This run uses the IHP SG13G2 PDK with a modified .lib file. The gates' delay, capacitance and power values were changed, so the results differ from those of the original IHP SG13G2. The other PDK files (.lef, .gds, wire RC) are unchanged.

<file path="src/rtl/dff_stimulus_debouncer_if.sv">
// Bundles the raw switch/button inputs and the conditioned outputs of the
// stimulus debouncer into one port group.
interface dff_stimulus_debouncer_if #(
  parameter int unsigned EVT_W = 8
);
  logic             input_switch_d_0;
  logic             input_button_clk_0;
  logic             output_d_0;
  logic             output_clk_level_0;
  logic             output_clk_pulse_0;
  logic             output_busy_0;
  logic [EVT_W-1:0] output_event_count_0;

  modport master (
    output input_switch_d_0,
    output input_button_clk_0,
    input  output_d_0,
    input  output_clk_level_0,
    input  output_clk_pulse_0,
    input  output_busy_0,
    input  output_event_count_0
  );

  modport slave (
    input  input_switch_d_0,
    input  input_button_clk_0,
    output output_d_0,
    output output_clk_level_0,
    output output_clk_pulse_0,
    output output_busy_0,
    output output_event_count_0
  );
endinterface

</file>
<file path="src/rtl/dff_stimulus_debouncer.sv">
// Synchronises and debounces the raw D switch and clock button, producing a clean
// D level, a one-cycle clock pulse and a wrapping count of accepted clock events.
module dff_stimulus_debouncer #(
  parameter int unsigned DEBOUNCE_CYCLES = 16,
  parameter int unsigned CNT_W           = 5,
  parameter int unsigned EVT_W           = 8
) (
  input logic                     input_clk_0,
  input logic                     input_rst_0,
  dff_stimulus_debouncer_if.slave bus
);
  typedef enum logic {
    ST_STABLE = 1'b0,
    ST_VERIFY = 1'b1
  } state_e;

  localparam logic [CNT_W-1:0] CNT_ZERO = CNT_W'(0);
  localparam logic [CNT_W-1:0] CNT_ONE  = CNT_W'(1);
  localparam logic [CNT_W-1:0] CNT_LAST = CNT_W'(DEBOUNCE_CYCLES - 1);

  // Channel 0 is the D switch, channel 1 is the clock button.
  logic [1:0]       raw_s;
  logic [1:0]       stable_s;
  logic [1:0]       verify_next_s;
  logic             clk_rise_s;
  logic             pulse_q, pulse_d;
  logic             busy_q, busy_d;
  logic [EVT_W-1:0] evt_q, evt_d;

  assign raw_s = {bus.input_button_clk_0, bus.input_switch_d_0};

  for (genvar ch = 0; ch < 2; ch++) begin : g_chan
    logic             sync1_q, sync2_q;
    logic             stable_q, stable_d;
    state_e           state_q, state_d;
    logic [CNT_W-1:0] cnt_q, cnt_d;

    // Debounce FSM next-state: a level flips only after an unbroken run of differing samples
    always_comb begin
      state_d  = state_q;
      cnt_d    = cnt_q;
      stable_d = stable_q;
      case (state_q)
        ST_STABLE: begin
          if (sync2_q == stable_q) begin
            cnt_d = CNT_ZERO;
          end else if (DEBOUNCE_CYCLES == 1) begin
            stable_d = sync2_q;
            cnt_d    = CNT_ZERO;
          end else begin
            state_d = ST_VERIFY;
            cnt_d   = CNT_ONE;
          end
        end
        ST_VERIFY: begin
          if (sync2_q == stable_q) begin
            state_d = ST_STABLE;
            cnt_d   = CNT_ZERO;
          end else if (cnt_q == CNT_LAST) begin
            stable_d = sync2_q;
            state_d  = ST_STABLE;
            cnt_d    = CNT_ZERO;
          end else begin
            cnt_d = cnt_q + CNT_ONE;
          end
        end
        default: begin
          state_d = ST_STABLE;
          cnt_d   = CNT_ZERO;
        end
      endcase
    end

    // Synchroniser, FSM state, counter and stable level registers
    always_ff @(posedge input_clk_0) begin
      if (input_rst_0) begin
        sync1_q  <= 1'b0;
        sync2_q  <= 1'b0;
        stable_q <= 1'b0;
        state_q  <= ST_STABLE;
        cnt_q    <= CNT_ZERO;
      end else begin
        sync1_q  <= raw_s[ch];
        sync2_q  <= sync1_q;
        stable_q <= stable_d;
        state_q  <= state_d;
        cnt_q    <= cnt_d;
      end
    end

    assign stable_s[ch]      = stable_q;
    assign verify_next_s[ch] = (state_d == ST_VERIFY);
  end

  assign clk_rise_s = g_chan[1].stable_d & ~g_chan[1].stable_q;

  // Pulse, event count and busy are computed from the same edge the levels change on
  always_comb begin
    pulse_d = clk_rise_s;
    busy_d  = |verify_next_s;
    if (clk_rise_s) begin
      evt_d = evt_q + EVT_W'(1);
    end else begin
      evt_d = evt_q;
    end
  end

  // Output register stage
  always_ff @(posedge input_clk_0) begin
    if (input_rst_0) begin
      pulse_q <= 1'b0;
      busy_q  <= 1'b0;
      evt_q   <= EVT_W'(0);
    end else begin
      pulse_q <= pulse_d;
      busy_q  <= busy_d;
      evt_q   <= evt_d;
    end
  end

  assign bus.output_d_0           = stable_s[0];
  assign bus.output_clk_level_0   = stable_s[1];
  assign bus.output_clk_pulse_0   = pulse_q;
  assign bus.output_busy_0        = busy_q;
  assign bus.output_event_count_0 = evt_q;
endmodule

</file>
<file path="src/flat_wrapper.sv">
// flat-port wrapper written by rule: the top's interface ports become plain ports
module dff_stimulus_debouncer_flat 
#(
  parameter int unsigned DEBOUNCE_CYCLES = 16,
  parameter int unsigned CNT_W           = 5,
  parameter int unsigned EVT_W           = 8
)
  (input_clk_0, input_rst_0, bus_input_switch_d_0, bus_input_button_clk_0, bus_output_d_0, bus_output_clk_level_0, bus_output_clk_pulse_0, bus_output_busy_0, bus_output_event_count_0);
  dff_stimulus_debouncer_if #(.EVT_W(EVT_W)) bus_i ();
  input logic input_clk_0;
  input logic input_rst_0;
  input wire logic [$bits(bus_i.input_switch_d_0)-1:0] bus_input_switch_d_0;
  input wire logic [$bits(bus_i.input_button_clk_0)-1:0] bus_input_button_clk_0;
  output wire logic [$bits(bus_i.output_d_0)-1:0] bus_output_d_0;
  output wire logic [$bits(bus_i.output_clk_level_0)-1:0] bus_output_clk_level_0;
  output wire logic [$bits(bus_i.output_clk_pulse_0)-1:0] bus_output_clk_pulse_0;
  output wire logic [$bits(bus_i.output_busy_0)-1:0] bus_output_busy_0;
  output wire logic [$bits(bus_i.output_event_count_0)-1:0] bus_output_event_count_0;
  assign bus_i.input_switch_d_0 = bus_input_switch_d_0;
  assign bus_i.input_button_clk_0 = bus_input_button_clk_0;
  assign bus_output_d_0 = bus_i.output_d_0;
  assign bus_output_clk_level_0 = bus_i.output_clk_level_0;
  assign bus_output_clk_pulse_0 = bus_i.output_clk_pulse_0;
  assign bus_output_busy_0 = bus_i.output_busy_0;
  assign bus_output_event_count_0 = bus_i.output_event_count_0;
  dff_stimulus_debouncer #(.DEBOUNCE_CYCLES(DEBOUNCE_CYCLES), .CNT_W(CNT_W), .EVT_W(EVT_W)) u_core (.input_clk_0(input_clk_0), .input_rst_0(input_rst_0), .bus(bus_i));
endmodule
</file>
<file path="config.mk">
export PLATFORM = ihp-sg13g2
export DESIGN_NAME = dff_stimulus_debouncer_flat
export DESIGN_NICKNAME = d
export VERILOG_FILES = /design/src/rtl/dff_stimulus_debouncer_if.sv /design/src/rtl/dff_stimulus_debouncer.sv /design/src/flat_wrapper.sv
export SDC_FILE = /design/constraint.sdc
export NUM_CORES = 1
export LEC_CHECK = 0
export BUFFER_PORTS_ARGS = -buffer_cell sg13g2_buf_2
export CORE_MARGIN = 25
export CORE_UTILIZATION = 43
export CTS_CLUSTER_DIAMETER = 200
export DETAILED_ROUTE_END_ITERATION = 7
export GPL_TIMING_DRIVEN = 0
export LIB_FILES = /design/modified/sg13g2_stdcell_typ_1p20V_25C.lib
export REMOVE_ABC_BUFFERS = 1
export SLEW_MARGIN = 40
export SYNTH_ARGS = -nofsm -noshare
export SYNTH_HDL_FRONTEND = slang
export SYNTH_SLANG_ARGS = --single-unit
</file>
<file path="constraint.sdc">
create_clock -name input_clk_0 -period 2.2 [get_ports input_clk_0]
set_input_delay 0.44 -clock input_clk_0 [delete_from_list [all_inputs] [get_ports input_clk_0]]
set_output_delay 0.44 -clock input_clk_0 [all_outputs]
set_load 0.05 [all_outputs]
</file>
<file path="ihp-sg13g2_excerpts/config.mk">
# Some lines of ihp-sg13g2/config.mk
# A value set with ?= is a default, which the design's own settings replace.
export DONT_USE_CELLS += \
sg13g2_lgcp_1 \
sg13g2_sighold \
sg13g2_slgcp_1 \
sg13g2_dfrbp_2
export IO_PLACER_V ?= Metal2
export IO_PLACER_H ?= Metal3
export MIN_ROUTING_LAYER    ?= Metal2
export MAX_ROUTING_LAYER    ?= Metal5
</file>
<file path="ihp-sg13g2_excerpts/tech.lef">
# Some lines of ihp-sg13g2/lef/sg13g2_tech.lef
LAYER Metal1
  TYPE ROUTING ;
  DIRECTION HORIZONTAL ;
  PITCH 0.42 ;
  WIDTH 0.16 ;
END Metal1
LAYER Metal2
  TYPE ROUTING ;
  DIRECTION VERTICAL ;
  PITCH 0.48 ;
  WIDTH 0.20 ;
END Metal2
LAYER Metal3
  TYPE ROUTING ;
  DIRECTION HORIZONTAL ;
  PITCH 0.42 ;
  WIDTH 0.20 ;
END Metal3
LAYER Metal4
  TYPE ROUTING ;
  DIRECTION VERTICAL ;
  PITCH 0.48 ;
  WIDTH 0.20 ;
END Metal4
LAYER Metal5
  TYPE ROUTING ;
  DIRECTION HORIZONTAL ;
  PITCH 0.42 ;
  WIDTH 0.20 ;
END Metal5
# Some lines of ihp-sg13g2/lef/sg13g2_stdcell.lef
SITE CoreSite
  CLASS CORE ;
  SIZE 0.48 BY 3.78 ;
END CoreSite
</file>
<file path="ihp-sg13g2_excerpts/setRC.tcl">
# Some lines of ihp-sg13g2/setRC.tcl
# Resistance in kohm and capacitance in pF, per um of wire. Final timing uses extracted values instead.
set_layer_rc -layer Metal2 -resistance 2.53519E-03 -capacitance 1.69121E-04
set_layer_rc -layer Metal3 -resistance 1.54329E-03 -capacitance 1.82832E-04
set_layer_rc -layer Metal4 -resistance 6.31424E-04 -capacitance 1.66454E-04
set_layer_rc -layer Metal5 -resistance 6.84051E-04 -capacitance 8.57431E-05
set_wire_rc -signal -resistance 2.07259E-03 -capacitance 1.73072E-04
set_wire_rc -clock -resistance 2.48603E-03 -capacitance 1.44812E-04
</file>
<file path="ihp-sg13g2_excerpts/modified/cells.lib">
/* modified .lib: these are not the original PDK's values */
/* An excerpt, not the whole library; the values are the modified ones that the flow read. It holds,
   for a selection of cell families, the type with the most total area after synthesis (run 1). It
   also covers part of the worst setup path after synthesis (run 1). Some of that path's arcs have
   their delay table, with only the index points near the path's slews and loads. The other tables
   are samples, cut to their first index points. Other cells, attributes and tables are omitted. */
/* /design/modified/sg13g2_stdcell_typ_1p20V_25C.lib (modified) */
library (sg13g2_stdcell_typ_1p20V_25C) {
  delay_model : table_lookup;
  capacitive_load_unit (1,pf);
  leakage_power_unit : "1pW";
  time_unit : "1ns";
  voltage_unit : "1V";
  nom_voltage : 1.2;
  power_lut_template (POWER_7x7ds1) {
    variable_1 : input_transition_time;
    variable_2 : total_output_net_capacitance;
  }
  lu_table_template (TIMING_DELAY_7x7ds1) {
    variable_1 : input_net_transition;
    variable_2 : total_output_net_capacitance;
  }
  power_lut_template (passive_POWER_7x1ds1) {
    variable_1 : input_transition_time;
  }
  cell (sg13g2_a21oi_1) {
    area : 9.072;
    cell_leakage_power : 74.41;
    pin (Y) {
      direction : "output";
      function : "!((A1*A2)+B1)";
      timing () {
        related_pin : "A2";
        timing_sense : negative_unate;
        timing_type : combinational;
        cell_rise (TIMING_DELAY_7x7ds1) {
          index_1 ("0.0186, 0.0966");
          index_2 ("0.001, 0.0234");
          values ( \
            "0.0489015, 0.165941", \
            "0.0739808, 0.195477" \
          );
        }
      }
      internal_power () {
        related_pin : "B1";
        rise_power (POWER_7x7ds1) {
          index_1 ("0.0186, 0.0966, 0.174");
          index_2 ("0.001, 0.0234, 0.039");
          values ( \
            "0.00127877, 0.00153391, 0.00151038", \
            "0.00124488, 0.00139201, 0.00141939", \
            "0.00133269, 0.00134835, 0.00138228" \
          );
        }
      }
    }
    pin (A1) {
      direction : "input";
      capacitance : 0.00424963;
    }
    pin (A2) {
      direction : "input";
      capacitance : 0.00429978;
    }
    pin (B1) {
      direction : "input";
      capacitance : 0.00405839;
    }
  }
  cell (sg13g2_and4_1) {
    area : 14.5152;
    cell_leakage_power : 126.084;
    pin (X) {
      direction : "output";
      function : "(A*B*C*D)";
      timing () {
        related_pin : "B";
        timing_sense : positive_unate;
        timing_type : combinational;
        cell_rise (TIMING_DELAY_7x7ds1) {
          index_1 ("0.174, 0.3294, 0.6408");
          index_2 ("0.0234, 0.039, 0.0648");
          values ( \
            "0.276141, 0.323589, 0.399254", \
            "0.317198, 0.365011, 0.441095", \
            "0.379288, 0.427556, 0.503495" \
          );
        }
      }
    }
    pin (A) {
      direction : "input";
      capacitance : 0.00317549;
    }
    pin (B) {
      direction : "input";
      capacitance : 0.00334436;
    }
    pin (C) {
      direction : "input";
      capacitance : 0.00333819;
    }
    pin (D) {
      direction : "input";
      capacitance : 0.00334886;
    }
  }
  cell (sg13g2_buf_4) {
    area : 14.5152;
    cell_leakage_power : 199.039;
    pin (X) {
      direction : "output";
      function : "A";
      timing () {
        related_pin : "A";
        timing_sense : positive_unate;
        timing_type : combinational;
        cell_rise (TIMING_DELAY_7x7ds1) {
          index_1 ("0.0186, 0.0966, 0.174");
          index_2 ("0.001, 0.0936");
          values ( \
            "0.077949, 0.161119", \
            "0.123818, 0.208289", \
            "0.156276, 0.243467" \
          );
        }
      }
    }
    pin (A) {
      direction : "input";
      capacitance : 0.00455364;
    }
  }
  cell (sg13g2_dfrbpq_1) {
    area : 48.9888;
    cell_leakage_power : 398.202;
    pin (Q) {
      direction : "output";
      function : "IQ";
      timing () {
        related_pin : "CLK";
        timing_sense : non_unate;
        timing_type : rising_edge;
        cell_rise (TIMING_DELAY_7x7ds1) {
          index_1 ("0.0186, 0.0966");
          index_2 ("0.0648, 0.108");
          values ( \
            "0.387253, 0.524727", \
            "0.430843, 0.568407" \
          );
        }
      }
    }
    pin (CLK) {
      direction : "input";
      capacitance : 0.00340671;
      internal_power () {
        rise_power (passive_POWER_7x1ds1) {
          index_1 ("0.0186, 0.0966");
          values ( \
            "0.00850604, 0.00820859" \
          );
        }
      }
    }
    pin (D) {
      direction : "input";
      capacitance : 0.00174613;
    }
    pin (RESET_B) {
      direction : "input";
      capacitance : 0.00625659;
    }
    ff (IQ,IQN) {
      clear : "RESET_B'";
      clocked_on : "CLK";
      next_state : "D";
    }
  }
  cell (sg13g2_inv_1) {
    area : 5.4432;
    cell_leakage_power : 50.4026;
    pin (Y) {
      direction : "output";
      function : "!(A)";
      timing () {
        related_pin : "A";
        timing_sense : negative_unate;
        timing_type : combinational;
        cell_rise (TIMING_DELAY_7x7ds1) {
          index_1 ("0.0186, 0.0966, 0.174");
          index_2 ("0.001, 0.0234, 0.039");
          values ( \
            "0.0141896, 0.0585789, 0.0884145", \
            "0.027485, 0.0878915, 0.118916", \
            "0.0341269, 0.111111, 0.145754" \
          );
        }
      }
    }
    pin (A) {
      direction : "input";
      capacitance : 0.00295347;
    }
  }
  cell (sg13g2_nand2_1) {
    area : 7.2576;
    cell_leakage_power : 37.373;
    pin (Y) {
      direction : "output";
      function : "!(A*B)";
    }
    pin (A) {
      direction : "input";
      capacitance : 0.00369399;
    }
    pin (B) {
      direction : "input";
      capacitance : 0.00381199;
    }
  }
  cell (sg13g2_nand4_1) {
    area : 10.8864;
    pin (Y) {
      direction : "output";
      function : "!(A*B*C*D)";
      timing () {
        related_pin : "D";
        timing_sense : negative_unate;
        timing_type : combinational;
        cell_fall (TIMING_DELAY_7x7ds1) {
          index_1 ("0.0966, 0.174");
          index_2 ("0.001, 0.0234");
          values ( \
            "0.114234, 0.304484", \
            "0.132825, 0.329108" \
          );
        }
      }
    }
    pin (A) {
      direction : "input";
      capacitance : 0.00367492;
    }
    pin (B) {
      direction : "input";
      capacitance : 0.00385324;
    }
    pin (C) {
      direction : "input";
      capacitance : 0.00387721;
    }
    pin (D) {
      direction : "input";
      capacitance : 0.00383916;
    }
  }
  cell (sg13g2_nor2_1) {
    area : 7.2576;
    cell_leakage_power : 37.3156;
    pin (Y) {
      direction : "output";
      function : "!(A+B)";
      timing () {
        related_pin : "A";
        timing_sense : negative_unate;
        timing_type : combinational;
        cell_rise (TIMING_DELAY_7x7ds1) {
          index_1 ("0.0186, 0.0966");
          index_2 ("0.001, 0.0234, 0.039");
          values ( \
            "0.04027, 0.166, 0.252188", \
            "0.0629862, 0.195878, 0.282356" \
          );
        }
      }
      internal_power () {
        related_pin : "B";
        rise_power (POWER_7x7ds1) {
          index_1 ("0.0186, 0.0966, 0.174");
          index_2 ("0.001, 0.0234");
          values ( \
            "0.00130969, 0.00155465", \
            "0.00126078, 0.00140614", \
            "0.00135113, 0.00139317" \
          );
        }
      }
    }
    pin (A) {
      direction : "input";
      capacitance : 0.00377044;
    }
    pin (B) {
      direction : "input";
      capacitance : 0.00361963;
    }
  }
  cell (sg13g2_o21ai_1) {
    area : 9.072;
    cell_leakage_power : 51.9224;
    pin (Y) {
      direction : "output";
      function : "!((A1+A2)*B1)";
      timing () {
        related_pin : "A1";
        timing_sense : negative_unate;
        timing_type : combinational;
        cell_rise (TIMING_DELAY_7x7ds1) {
          index_1 ("0.0186, 0.0966");
          index_2 ("0.001, 0.0234");
          values ( \
            "0.0528048, 0.176665", \
            "0.0753252, 0.202265" \
          );
        }
      }
    }
    pin (A1) {
      direction : "input";
      capacitance : 0.00370871;
    }
    pin (A2) {
      direction : "input";
      capacitance : 0.00367466;
    }
    pin (B1) {
      direction : "input";
      capacitance : 0.00353059;
    }
  }
  cell (sg13g2_or3_2) {
    area : 14.5152;
    cell_leakage_power : 141.42;
    pin (X) {
      direction : "output";
      function : "(A+B+C)";
      timing () {
        related_pin : "C";
        timing_sense : positive_unate;
        timing_type : combinational;
        cell_fall (TIMING_DELAY_7x7ds1) {
          index_1 ("0.0966, 0.174");
          index_2 ("0.001, 0.0468");
          values ( \
            "0.205234, 0.310696", \
            "0.236771, 0.343232" \
          );
        }
      }
    }
    pin (A) {
      direction : "input";
      capacitance : 0.00369754;
    }
    pin (B) {
      direction : "input";
      capacitance : 0.0036058;
    }
    pin (C) {
      direction : "input";
      capacitance : 0.0034273;
    }
  }
  cell (sg13g2_tiehi) {
    area : 7.2576;
    cell_leakage_power : 29.6137;
    pin (L_HI) {
      direction : "output";
      function : "1";
    }
  }
  cell (sg13g2_xnor2_1) {
    area : 14.5152;
    cell_leakage_power : 124.651;
    pin (Y) {
      direction : "output";
      function : "!(A^B)";
      timing () {
        related_pin : "A";
        timing_sense : non_unate;
        timing_type : combinational;
        cell_rise (TIMING_DELAY_7x7ds1) {
          index_1 ("0.0186, 0.0966, 0.174");
          index_2 ("0.001, 0.0234, 0.039");
          values ( \
            "0.0658193, 0.225562, 0.33438", \
            "0.0991447, 0.264485, 0.373744", \
            "0.119847, 0.298104, 0.408306" \
          );
        }
      }
    }
    pin (A) {
      direction : "input";
      capacitance : 0.00781429;
    }
    pin (B) {
      direction : "input";
      capacitance : 0.00707275;
    }
  }
}
</file>
(results with the modified .lib)
# == Cells and area after synthesis (run 1), for the excerpt's cell types ==
# synth_cells_by_type
lib_cell,n,total_area_um2
dfrbpq_1,28,1371.7
a21oi_1,12,108.9
nor2_1,10,72.6
o21ai_1,7,63.5
nand2_1,8,58.1
xnor2_1,4,58.1
or3_2,3,43.5
nand4_1,3,32.7
and4_1,2,29.0
buf_4,2,29.0
inv_1,5,27.2
tiehi,1,7.3
other types (12),30,337.5
all cells,115,2239.0

# == Cell delays on the worst setup path before layout (run 1) ==
# No wires, ideal clock.
# synth_path_start
kind,register -> register
launch_clk_at_ns,0.0000
# synth_path_arcs
lib_cell,arc,edges,input_slew_ns,load_pF,cell_delay_ns
dfrbpq_1,CLK->Q,rise->rise,0.0000,0.0717,0.3989
and4_1,B->X,rise->rise,0.3414,0.0234,0.3196
nand4_1,D->Y,rise->fall,0.1254,0.0068,0.1706
or3_2,C->X,fall->fall,0.1653,0.0042,0.2407
a21oi_1,A2->Y,fall->rise,0.0522,0.0017,0.0636
# synth_path_end
arrival_ns,1.1935
required_ns,2.0593
setup_slack_ns,0.8658

(results with the modified .lib)
==> results.json, run 1 <==
{
  "finalHoldViolCount": 0,
  "r2r_setup_slack_ps": 600,
  "slowest_delay_ps": 330,
  "timing.rr.start": "u_core.g_chan[1].cnt_q[0]",
  "worstPathCellList": "nand4_1, or3_2, buf_1, or3_2, a21oi_1",
  "hp-start": "u_core.g_chan[0].sync1_q",
  "fp.dieArea_mm2": 0.0149,
  "mostFrequentLayoutCells": "28 x dfrbpq_1, 28 x tiehi, 15 x buf_2",
  "hold_class": "reg -> reg",
  "ctsHoldBuffers": 0,
  "tns_ps": 0,
  "grt_max_degree": 9,
  "rsz0062_at_grt": "no",
  "yosys.area_share.xor_xnor": 0.0519,
  "start_util": 0.460,
  "drt_iter0_drc": 47,
  "drv_fanout": 0,
  "slew_viol_final": 0,
  "clk_pin_slew_ps": 60,
  "min_to": "u_core.g_chan[0].sync2_q",
  "max_freq_ghz": 0.624,
  "clock-sinks": 28,
  "power_density_mw_per_mm2": 282,
  "dpl_cell_area_mm2": 0.00255,
  "drive_above_1_share": 0.147,
  "via_count": 842,
  "fin_crit_ps": 1600,
  "fin_area_mm2": 0.00262,
  "netlist_area_mm2": 0.00224,
  "yosysUniqueCellTypes": 24,
  "synth-simple-area-share": 0.214,
  "yosys.area.top_type_share": 0.613,
  "cp-start-kind": "flop",
  "die_h_um": 122,
  "fin_skew_ps": 3.58,
  "grt_pass1_vias": 878,
  "end_kind": "flop",
  "critPathBufInv": 1,
  "dpl_worst_slack_ps": 614,
  "drc": 0,
  "run_status": "finished clean",
  "ctsResizeCount": 0,
  "grt-ovfl-total": 0,
  "fin_nets": 169,
  "grt_use_total": 0.0337,
  "muxShareOfSynthArea": 0,
  "core_region_area_mm2": 0.00487,
  "finalCritPeriodShare": 0.729,
  "ys_ff_latch": 28,
  "path_depth": 5,
  "area_delta_synth_final_pct": 17.0,
  "firstDrtPassIters": 3,
  "synth_compound_area_frac": 0.0827,
  "htreeDepth": 2,
  "synth_comb_area_leader": "simple AND/OR/NAND/NOR gates",
  "slowest_stage": "nand4_1",
  "yosysSeqAreaShare": 0.613,
  "numCtsBuffers": 5,
  "ant_nets": 0,
  "yosysTopAreaCell": "dfrbpq_1",
  "synth.area.top_cells": "dfrbpq_1 61%, a21oi_1 4.9%, nor2_1 3.2%",
  "antenna_found_initial": 0,
  "cts_tree": "done",
  "critPathTopFamily": "simple AND/OR/NAND/NOR gates",
  "numPortBuffers": 15,
  "crit_required_ps": 2280,
  "relSlewSlack": 0.847,
  "rows": 18,
  "startpoint": "u_core.g_chan[1].cnt_q[0]",
  "postCtsSetupBuffers": 0,
  "grt_pass1_wl_mm": 5.36,
  "clockBufferDepth": 2,
  "reg2reg_depth": 5,
  "n_tap_cell": 0,
  "synth_warnings": 1,
  "worst_pin_slew_ps": 383,
  "die_w_um": 122,
  "clk_latency_ps": 230,
  "cp_max_fo": 8,
  "p_leak_nw": 79.4,
  "setup_viol": 0,
  "hold_depth": 1,
  "path_class": "reg -> reg",
  "place_congestion": 0.478,
  "maxCapViolations": 0,
  "crit_path_frequent_cell": "or3_2",
  "peakVddDrop_mv": 1.95,
  "synthCells": 115,
  "fin_ws_ps": 596,
  "io-pin-count": 16,
  "root_buffer": "buf_4",
  "dp_hpwl_mm": 2.54,
  "critical_path_arrival_ps": 1690,
  "wl_per_cell_um": 19.9,
  "wl_mm": 3.24,
  "p_total_uw": 738,
  "antenna_cells": 0,
  "avgSynthCellArea_um2": 19.5,
  "via_per_inst": 5.17,
  "r2r_end": "u_core.bus.output_event_count_0[3]"
}
==> where the power goes <==
group / switching (mW) / internal, mW
clock: 0.116 / 0.0692
sequential: 0.00259 / 0.532
combinational: 0.0144 / 0.00411
==> cell usage after synthesis <==
cell      number
nand2_1        8
dfrbpq_1      28
or2_1          1
inv_1          5
nor2_1        10
or3_2          3
nor3_1         2
tiehi          1
o21ai_1        7
a21o_1         1
buf_4          2
nand2b_1       4
and2_1         1
xnor2_1        4
or3_1          3
and4_1         2
nand3b_1       2
buf_8          1
a21oi_1       12
nand4_1        3
nand3_1        4
and4_2         1
xor2_1         4
nor2b_1        6
==> final cells by class <==
class | instances | area (um^2)
tie | 28 | 203
timing repair buffer | 19 | 165
clock buffer | 5 | 72.6
inverter | 5 | 27.2
multi-input combinational | 78 | 780
fill | 282 | 2250
sequential | 28 | 1370
==> per-layer routing <==
| metal | routed length (um) | up-vias | global-route usage |
|---|---|---|---|
| Metal1 | - | 483 | - |
| Metal2 | 1780 | 355 | 0.0875 |
| Metal3 | 1440 | 4 | 0.0514 |
| Metal4 | 21 | 0 | 0 |
| Metal5 | 0 | - | 0 |
==> flip-flops by register name (all words and copies together) (netlist names) <==
| signal | cells |
|---|---|
| u_core.bus.output_busy_0 | 1 |
| u_core.bus.output_clk_level_0 | 1 |
| u_core.bus.output_clk_pulse_0 | 1 |
| u_core.bus.output_d_0 | 1 |
| u_core.bus.output_event_count_0 | 8 |
| u_core.g_chan.cnt_q | 10 |
| u_core.g_chan.state_q | 2 |
| u_core.g_chan.sync1_q | 2 |
| u_core.g_chan.sync2_q | 2 |
==> metrics by stage <==
| step | instances | utilization | hold slack [ps] |
|---|---|---|---|
| 2_1_floorplan | 139 | - | 273 |
| 3_3_place_gp | 154 | 0.518 | 278 |
| 3_5_place_dp | 158 | 0.523 | 279 |
| 4_1_cts | 163 | 0.538 | 298 |
| 5_1_grt | 163 | 0.538 | 312 |
| 6_report | 163 | 0.538 | 296 |
==> worst max-delay path by stage <==
stage | endpoint | slack [ps]
after CTS | u_core.bus.output_event_count_0[3] | 580
after detailed placement | u_core.bus.output_event_count_0[3] | 610
after floorplan | u_core.bus.output_event_count_0[7] | 870
after global placement | u_core.bus.output_event_count_0[3] | 760
after global routing | u_core.bus.output_event_count_0[3] | 460
final | u_core.bus.output_event_count_0[3] | 600
==> worst reg2reg max path, stage delays in order (launching register included) <==
cell      delay [ps]
dfrbpq_1         300
nand4_1          330
or3_2            310
buf_1            190
or3_2            250
a21oi_1           70
==> cell families after synthesis <==
group                  after synthesis
AND/OR/NAND/NOR                     50
other                                1
buffers and inverters                8
AO/OA/AOI/OAI                       20
flip-flops                          28
XOR/XNOR                             8
Power figures use the tool's default switching activity.
==> run 2: changes to the inputs <==
- ABC_AREA: default -> 1
- clock period: 2.2 -> 1.55 ns (I/O delays scaled with it)
(results with the modified .lib)
==> run 2 against run 1 <==
Via count rose by 3.0%. Sequential cell count did not move. Synthesized cell count rose by 17%. Power rose by 42%. First-iteration DRC count rose by 13%. Critical endpoint is now u_core.bus.output_event_count_0[1]. Largest power group unchanged. Highest routed layer unchanged.
==> results.json, run 2 <==
{
  "clock-sinks": 28,
  "dpl_cell_area_mm2": 0.00259,
  "synth_most_common_cell": "dfrbpq_1",
  "power_density_mw_per_mm2": 393,
  "yosysUniqueCellTypes": 21,
  "grt_max_degree": 9,
  "p_clk_frac": 0.249,
  "htreeDepth": 2,
  "drv_fanout": 0,
  "drive_above_1_share": 0.137,
  "wl_mm": 3.25,
  "grt_pass1_wl_mm": 5.39,
  "avgSynthCellArea_um2": 16.7,
  "numCtsBuffers": 5,
  "hold_depth": 2,
  "yosys.area.top_type_share": 0.608,
  "slew_viol_final": 0,
  "drc": 0,
  "peakVddDrop_mv": 3.75,
  "ctsHoldBuffers": 0,
  "maxCapViolations": 0,
  "run_status": "finished clean",
  "clockBufferDepth": 2,
  "end_kind": "flop",
  "place_congestion": 0.460,
  "utilization": 0.543,
  "p_comb_frac": 0.026,
  "die_w_um": 122,
  "reg2reg_depth": 8,
  "die_h_um": 122,
  "finalHoldViolCount": 0,
  "yosysSeqAreaShare": 0.608,
  "timing.rr.start": "u_core.g_chan[1].cnt_q[0]",
  "hold_slack_ps": 238,
  "rows": 18,
  "via_per_inst": 4.74,
  "min_to": "u_core.g_chan[0].sync1_q",
  "yosysTopAreaCell": "dfrbpq_1",
  "netlist_top_cells_count": "28 x dfrbpq_1, 20 x inv_1, 19 x nand2_1",
  "largest_register_ffs": 10,
  "start_util": 0.461,
  "synth.area.top_cells": "dfrbpq_1 61%, nand2_1 6.1%, nor2_1 5.1%",
  "dp_hpwl_mm": 2.68,
  "power_switching_uw": 187,
  "crit_required_ps": 1640,
  "drt_iter0_drc": 53,
  "area_delta_synth_final_pct": 17.9,
  "fp.dieArea_mm2": 0.0150,
  "synthCells": 135,
  "r2r_setup_slack_ps": 170,
  "fin_nets": 189,
  "ys_ff_latch": 28,
  "postCtsSetupBuffers": 0,
  "r2r_end": "u_core.bus.output_event_count_0[1]",
  "core_region_area_mm2": 0.00490,
  "fin_skew_ps": 3.54,
  "ctsResizeCount": 0,
  "clk_latency_ps": 220,
  "ant_nets": 0,
  "numPortBuffers": 15,
  "synthFlopType": "dfrbpq_1",
  "wl_per_cell_um": 17.8,
  "netlist_area_mm2": 0.00226,
  "relSlewSlack": 0.900,
  "hold_class": "in -> reg",
  "fin_crit_ps": 1380,
  "cts_tree": "done",
  "hp-start": "bus_input_switch_d_0",
  "setup_viol": 0,
  "critical_path_arrival_ps": 1470,
  "synth_warnings": 1,
  "firstDrtPassIters": 4,
  "root_buffer": "buf_4",
  "top_register": "u_core.g_chan.cnt_q",
  "p_leak_nw": 78.4,
  "fin_area_mm2": 0.00266,
  "cp_max_fo": 8,
  "clk_pin_slew_ps": 60,
  "grt_pass1_vias": 889,
  "worst_pin_slew_ps": 251,
  "via_count": 867,
  "mostFrequentLayoutCells": "28 x dfrbpq_1, 28 x tiehi, 20 x inv_1",
  "antenna_found_initial": 0,
  "power_frac_seq": 0.725,
  "grt-ovfl-total": 0,
  "p_sw_frac": 0.179,
  "grt_use_total": 0.0323,
  "tns_ps": 0,
  "cp-start-kind": "flop",
  "io-pin-count": 16,
  "max_freq_ghz": 0.724,
  "internal_power_uw": 859,
  "n_tap_cell": 0,
  "antenna_cells": 0,
  "finalCritPeriodShare": 0.892,
  "rsz0062_at_grt": "no",
  "path_class": "reg -> reg"
}
-- run 2: cell count changes after synthesis, moves of 6 or more --
| cell | previous run | this run |
|---|---|---|
| nor3_1 | 2 | 9 |
| nand2_1 | 8 | 19 |
| inv_1 | 5 | 20 |
| nor2_1 | 10 | 16 |
-- run 2: cell families (layout without fill, tap and decap cells) --
logic type	Yosys count	count (layout)	synth area share
simple gates	59	59	0.219
flops	28	28	0.608
buf+inv	22	43	0.0579
compound gates	20	20	0.0804
xor+xnor	5	5	0.0322
other cells	1	28	0.00322
-- run 2: layout make-up --
cell class                      instances  area (um^2)
Fill cell                             293         2240
Sequential cell                        28         1370
Multi-Input combinational cell         84          748
Tie cell                               28          203
Timing Repair Buffer                   18          158
Inverter                               20          109
Clock buffer                            5         72.6
-- run 2: power groups by stage --
stage          Sequential [mW]  Combinational (mW)  Clock (mW)
2_1_floorplan            0.772              0.0161           0
3_3_place_gp             0.770              0.0253           0
3_5_place_dp             0.770              0.0267           0
4_1_cts                  0.757              0.0269       0.271
5_1_grt                  0.757              0.0312       0.295
6_report                 0.758              0.0274       0.260
-- run 2: stage by stage --
| step | power [mW] | instances | setup slack (ps) |
|---|---|---|---|
| after CTS | 1.05 | 183 | 151 |
| after global routing | 1.08 | 183 | 8.54 |
| after detailed placement | 0.797 | 178 | 170 |
| after floorplan | 0.788 | 160 | 363 |
| final | 1.05 | 183 | 168 |
| after global placement | 0.795 | 175 | 227 |
-- run 2: critical path: stages (launching register included) --
cell      delay (ps)
dfrbpq_1         240
and2_2           150
nand2_2           90
nor4_2           140
nand2b_1         170
buf_1            220
nor2_1           120
nor2_1            60
nor2_1            50
-- run 2: metal layers --
metal,up-vias,wire (um),track usage
Metal5,-,0,0
Metal4,0,38,0
Metal3,9,1300,0.0474
Metal2,339,1920,0.0863
Metal1,519,-,-
-- run 2: worst max path at each step --
stage                                       startpoint                                 end
floorplan           u_core.bus.output_event_count_0[2]  u_core.bus.output_event_count_0[7]
global placement             u_core.g_chan[1].cnt_q[0]  u_core.bus.output_event_count_0[1]
detailed placement           u_core.g_chan[1].cnt_q[0]  u_core.bus.output_event_count_0[1]
CTS                          u_core.g_chan[1].cnt_q[0]  u_core.bus.output_event_count_0[1]
global route                 u_core.g_chan[1].cnt_q[0]  u_core.bus.output_event_count_0[1]
finish                       u_core.g_chan[1].cnt_q[0]  u_core.bus.output_event_count_0[1]
==> run 3: changes to the inputs <==
- CAP_MARGIN: default -> 40
- CORE_UTILIZATION: 43 -> 35
(results with the modified .lib)
==> run 3 against run 2 <==
Clock skew fell by 1.1 ps. Worst setup slack improved by 39 ps. Non-clock buffer count did not move. Via count rose by 5.4%.
==> results.json, run 3 (synthesis results as in run 2) <==
{
  "dp_hpwl_mm": 2.68,
  "p_sw_frac": 0.185,
  "p_total_mw": 1.05,
  "drc": 0,
  "hold_class": "in -> reg",
  "p_clk_frac": 0.255,
  "fin_crit_ps": 1340,
  "grt_max_degree": 9,
  "rows": 20,
  "fin_nets": 189,
  "fp.dieArea_mm2": 0.0170,
  "crit_required_ps": 1650,
  "clk_latency_ps": 230,
  "rsz0062_at_grt": "no",
  "slew_viol_final": 0,
  "hold_slack_ps": 235,
  "ctsHoldBuffers": 0,
  "end_kind": "flop",
  "io-pin-count": 16,
  "top_register": "u_core.g_chan.cnt_q",
  "htreeDepth": 2,
  "setup_viol": 0,
  "tns_ps": 0,
  "numCtsBuffers": 5,
  "grtUsagemetal4": 0,
  "utilization": 0.442,
  "run_status": "finished clean",
  "busiest_layer": "Metal2",
  "ant_nets": 0,
  "relSlewSlack": 0.896,
  "numPortBuffers": 15,
  "area_delta_synth_final_pct": 17.9,
  "cp-start-kind": "flop",
  "drv_fanout": 0,
  "cp_max_fo": 8,
  "start_util": 0.375,
  "ctsResizeCount": 0,
  "gr-usage-metal3": 0.0488,
  "core_region_area_mm2": 0.00602,
  "clock-sinks": 28,
  "root_buffer": "buf_4",
  "antenna_cells": 0,
  "max_freq_ghz": 0.744,
  "power_switching_uw": 195,
  "place_congestion": 0.461,
  "startpoint": "u_core.g_chan[1].cnt_q[0]",
  "peakVddDrop_mv": 1.57,
  "dpl_worst_slack_ps": 203,
  "power_frac_seq": 0.719,
  "power_density_mw_per_mm2": 396,
  "p_comb_frac": 0.026,
  "hp-start": "bus_input_button_clk_0",
  "grt_use_total": 0.0290,
  "grtUsagemetal2": 0.0695,
  "fin_skew_ps": 2.41,
  "timing.rr.start": "u_core.g_chan[1].cnt_q[0]",
  "die_w_um": 130,
  "finalCritPeriodShare": 0.867,
  "cts_tree": "done",
  "via_count": 914,
  "path_class": "reg -> reg",
  "p_leak_nw": 114,
  "grt_pass1_vias": 979,
  "clockBufferDepth": 2,
  "firstDrtPassIters": 4,
  "fillers": 385,
  "maxCapViolations": 0,
  "internal_power_uw": 858,
  "via_per_inst": 4.99,
  "grt-ovfl-total": 0,
  "postCtsSetupBuffers": 0,
  "finalHoldViolCount": 0,
  "grt_pass1_wl_mm": 5.59,
  "clk_pin_slew_ps": 60,
  "wl_mm": 3.35,
  "mostFrequentLayoutCells": "28 x dfrbpq_1, 28 x tiehi, 20 x inv_1",
  "antenna_found_initial": 0,
  "die_h_um": 130,
  "wl_per_cell_um": 18.3,
  "n_tap_cell": 0,
  "largest_register_ffs": 10,
  "drt_iter0_drc": 35,
  "drive_above_1_share": 0.137,
  "worst_pin_slew_ps": 262,
  "fin_ws_ps": 207,
  "critical_path_arrival_ps": 1440
}
## run 3: cell counts in the layout (fill, tap and decap cells not counted)
Identical to the previous run, type by type.
## run 3: final timing paths
path              slack [ps]  cells after the start                                  to
hold / removal           230                      2            u_core.g_chan[1].sync1_q
setup / recovery         210                      8  u_core.bus.output_event_count_0[1]
hold reg to reg          300                      1            u_core.g_chan[0].sync2_q
setup reg to reg         210                      8  u_core.bus.output_event_count_0[1]
## run 3: final cells by class
type	count	area [um^2]	area share
tie	28	203	0.0763
inverter	20	109	0.0409
clock buffer	5	72.6	0.0273
timing repair buffer	18	158	0.0593
multi-input combinational	84	748	0.281
sequential	28	1370	0.515
## run 3: metal layers
metal   share of wire  wire [um]
Metal2           0.53       1770
Metal4          0.015         50
Metal5              0          0
Metal3           0.46       1530
## run 3: through the flow
step,cell area (um^2),instances
floorplan,2430,160
global placement,2570,175
detailed placement,2590,178
CTS,2660,183
global route,2660,183
finish,2660,183
## run 3: power groups by stage
stage          registers (mW)  clock network (mW)  logic, mW
2_1_floorplan           0.772                   0     0.0161
3_3_place_gp            0.770                   0     0.0253
3_5_place_dp            0.770                   0     0.0268
4_1_cts                 0.757               0.282     0.0268
5_1_grt                 0.756               0.304     0.0319
6_report                0.757               0.269     0.0275
## run 3: critical path, stage by stage, from the launching register on
cell      delay [ps]
dfrbpq_1         250
and2_2           150
nand2_2           90
nor4_2           150
nand2b_1         160
buf_1            200
nor2_1           120
nor2_1            50
nor2_1            50
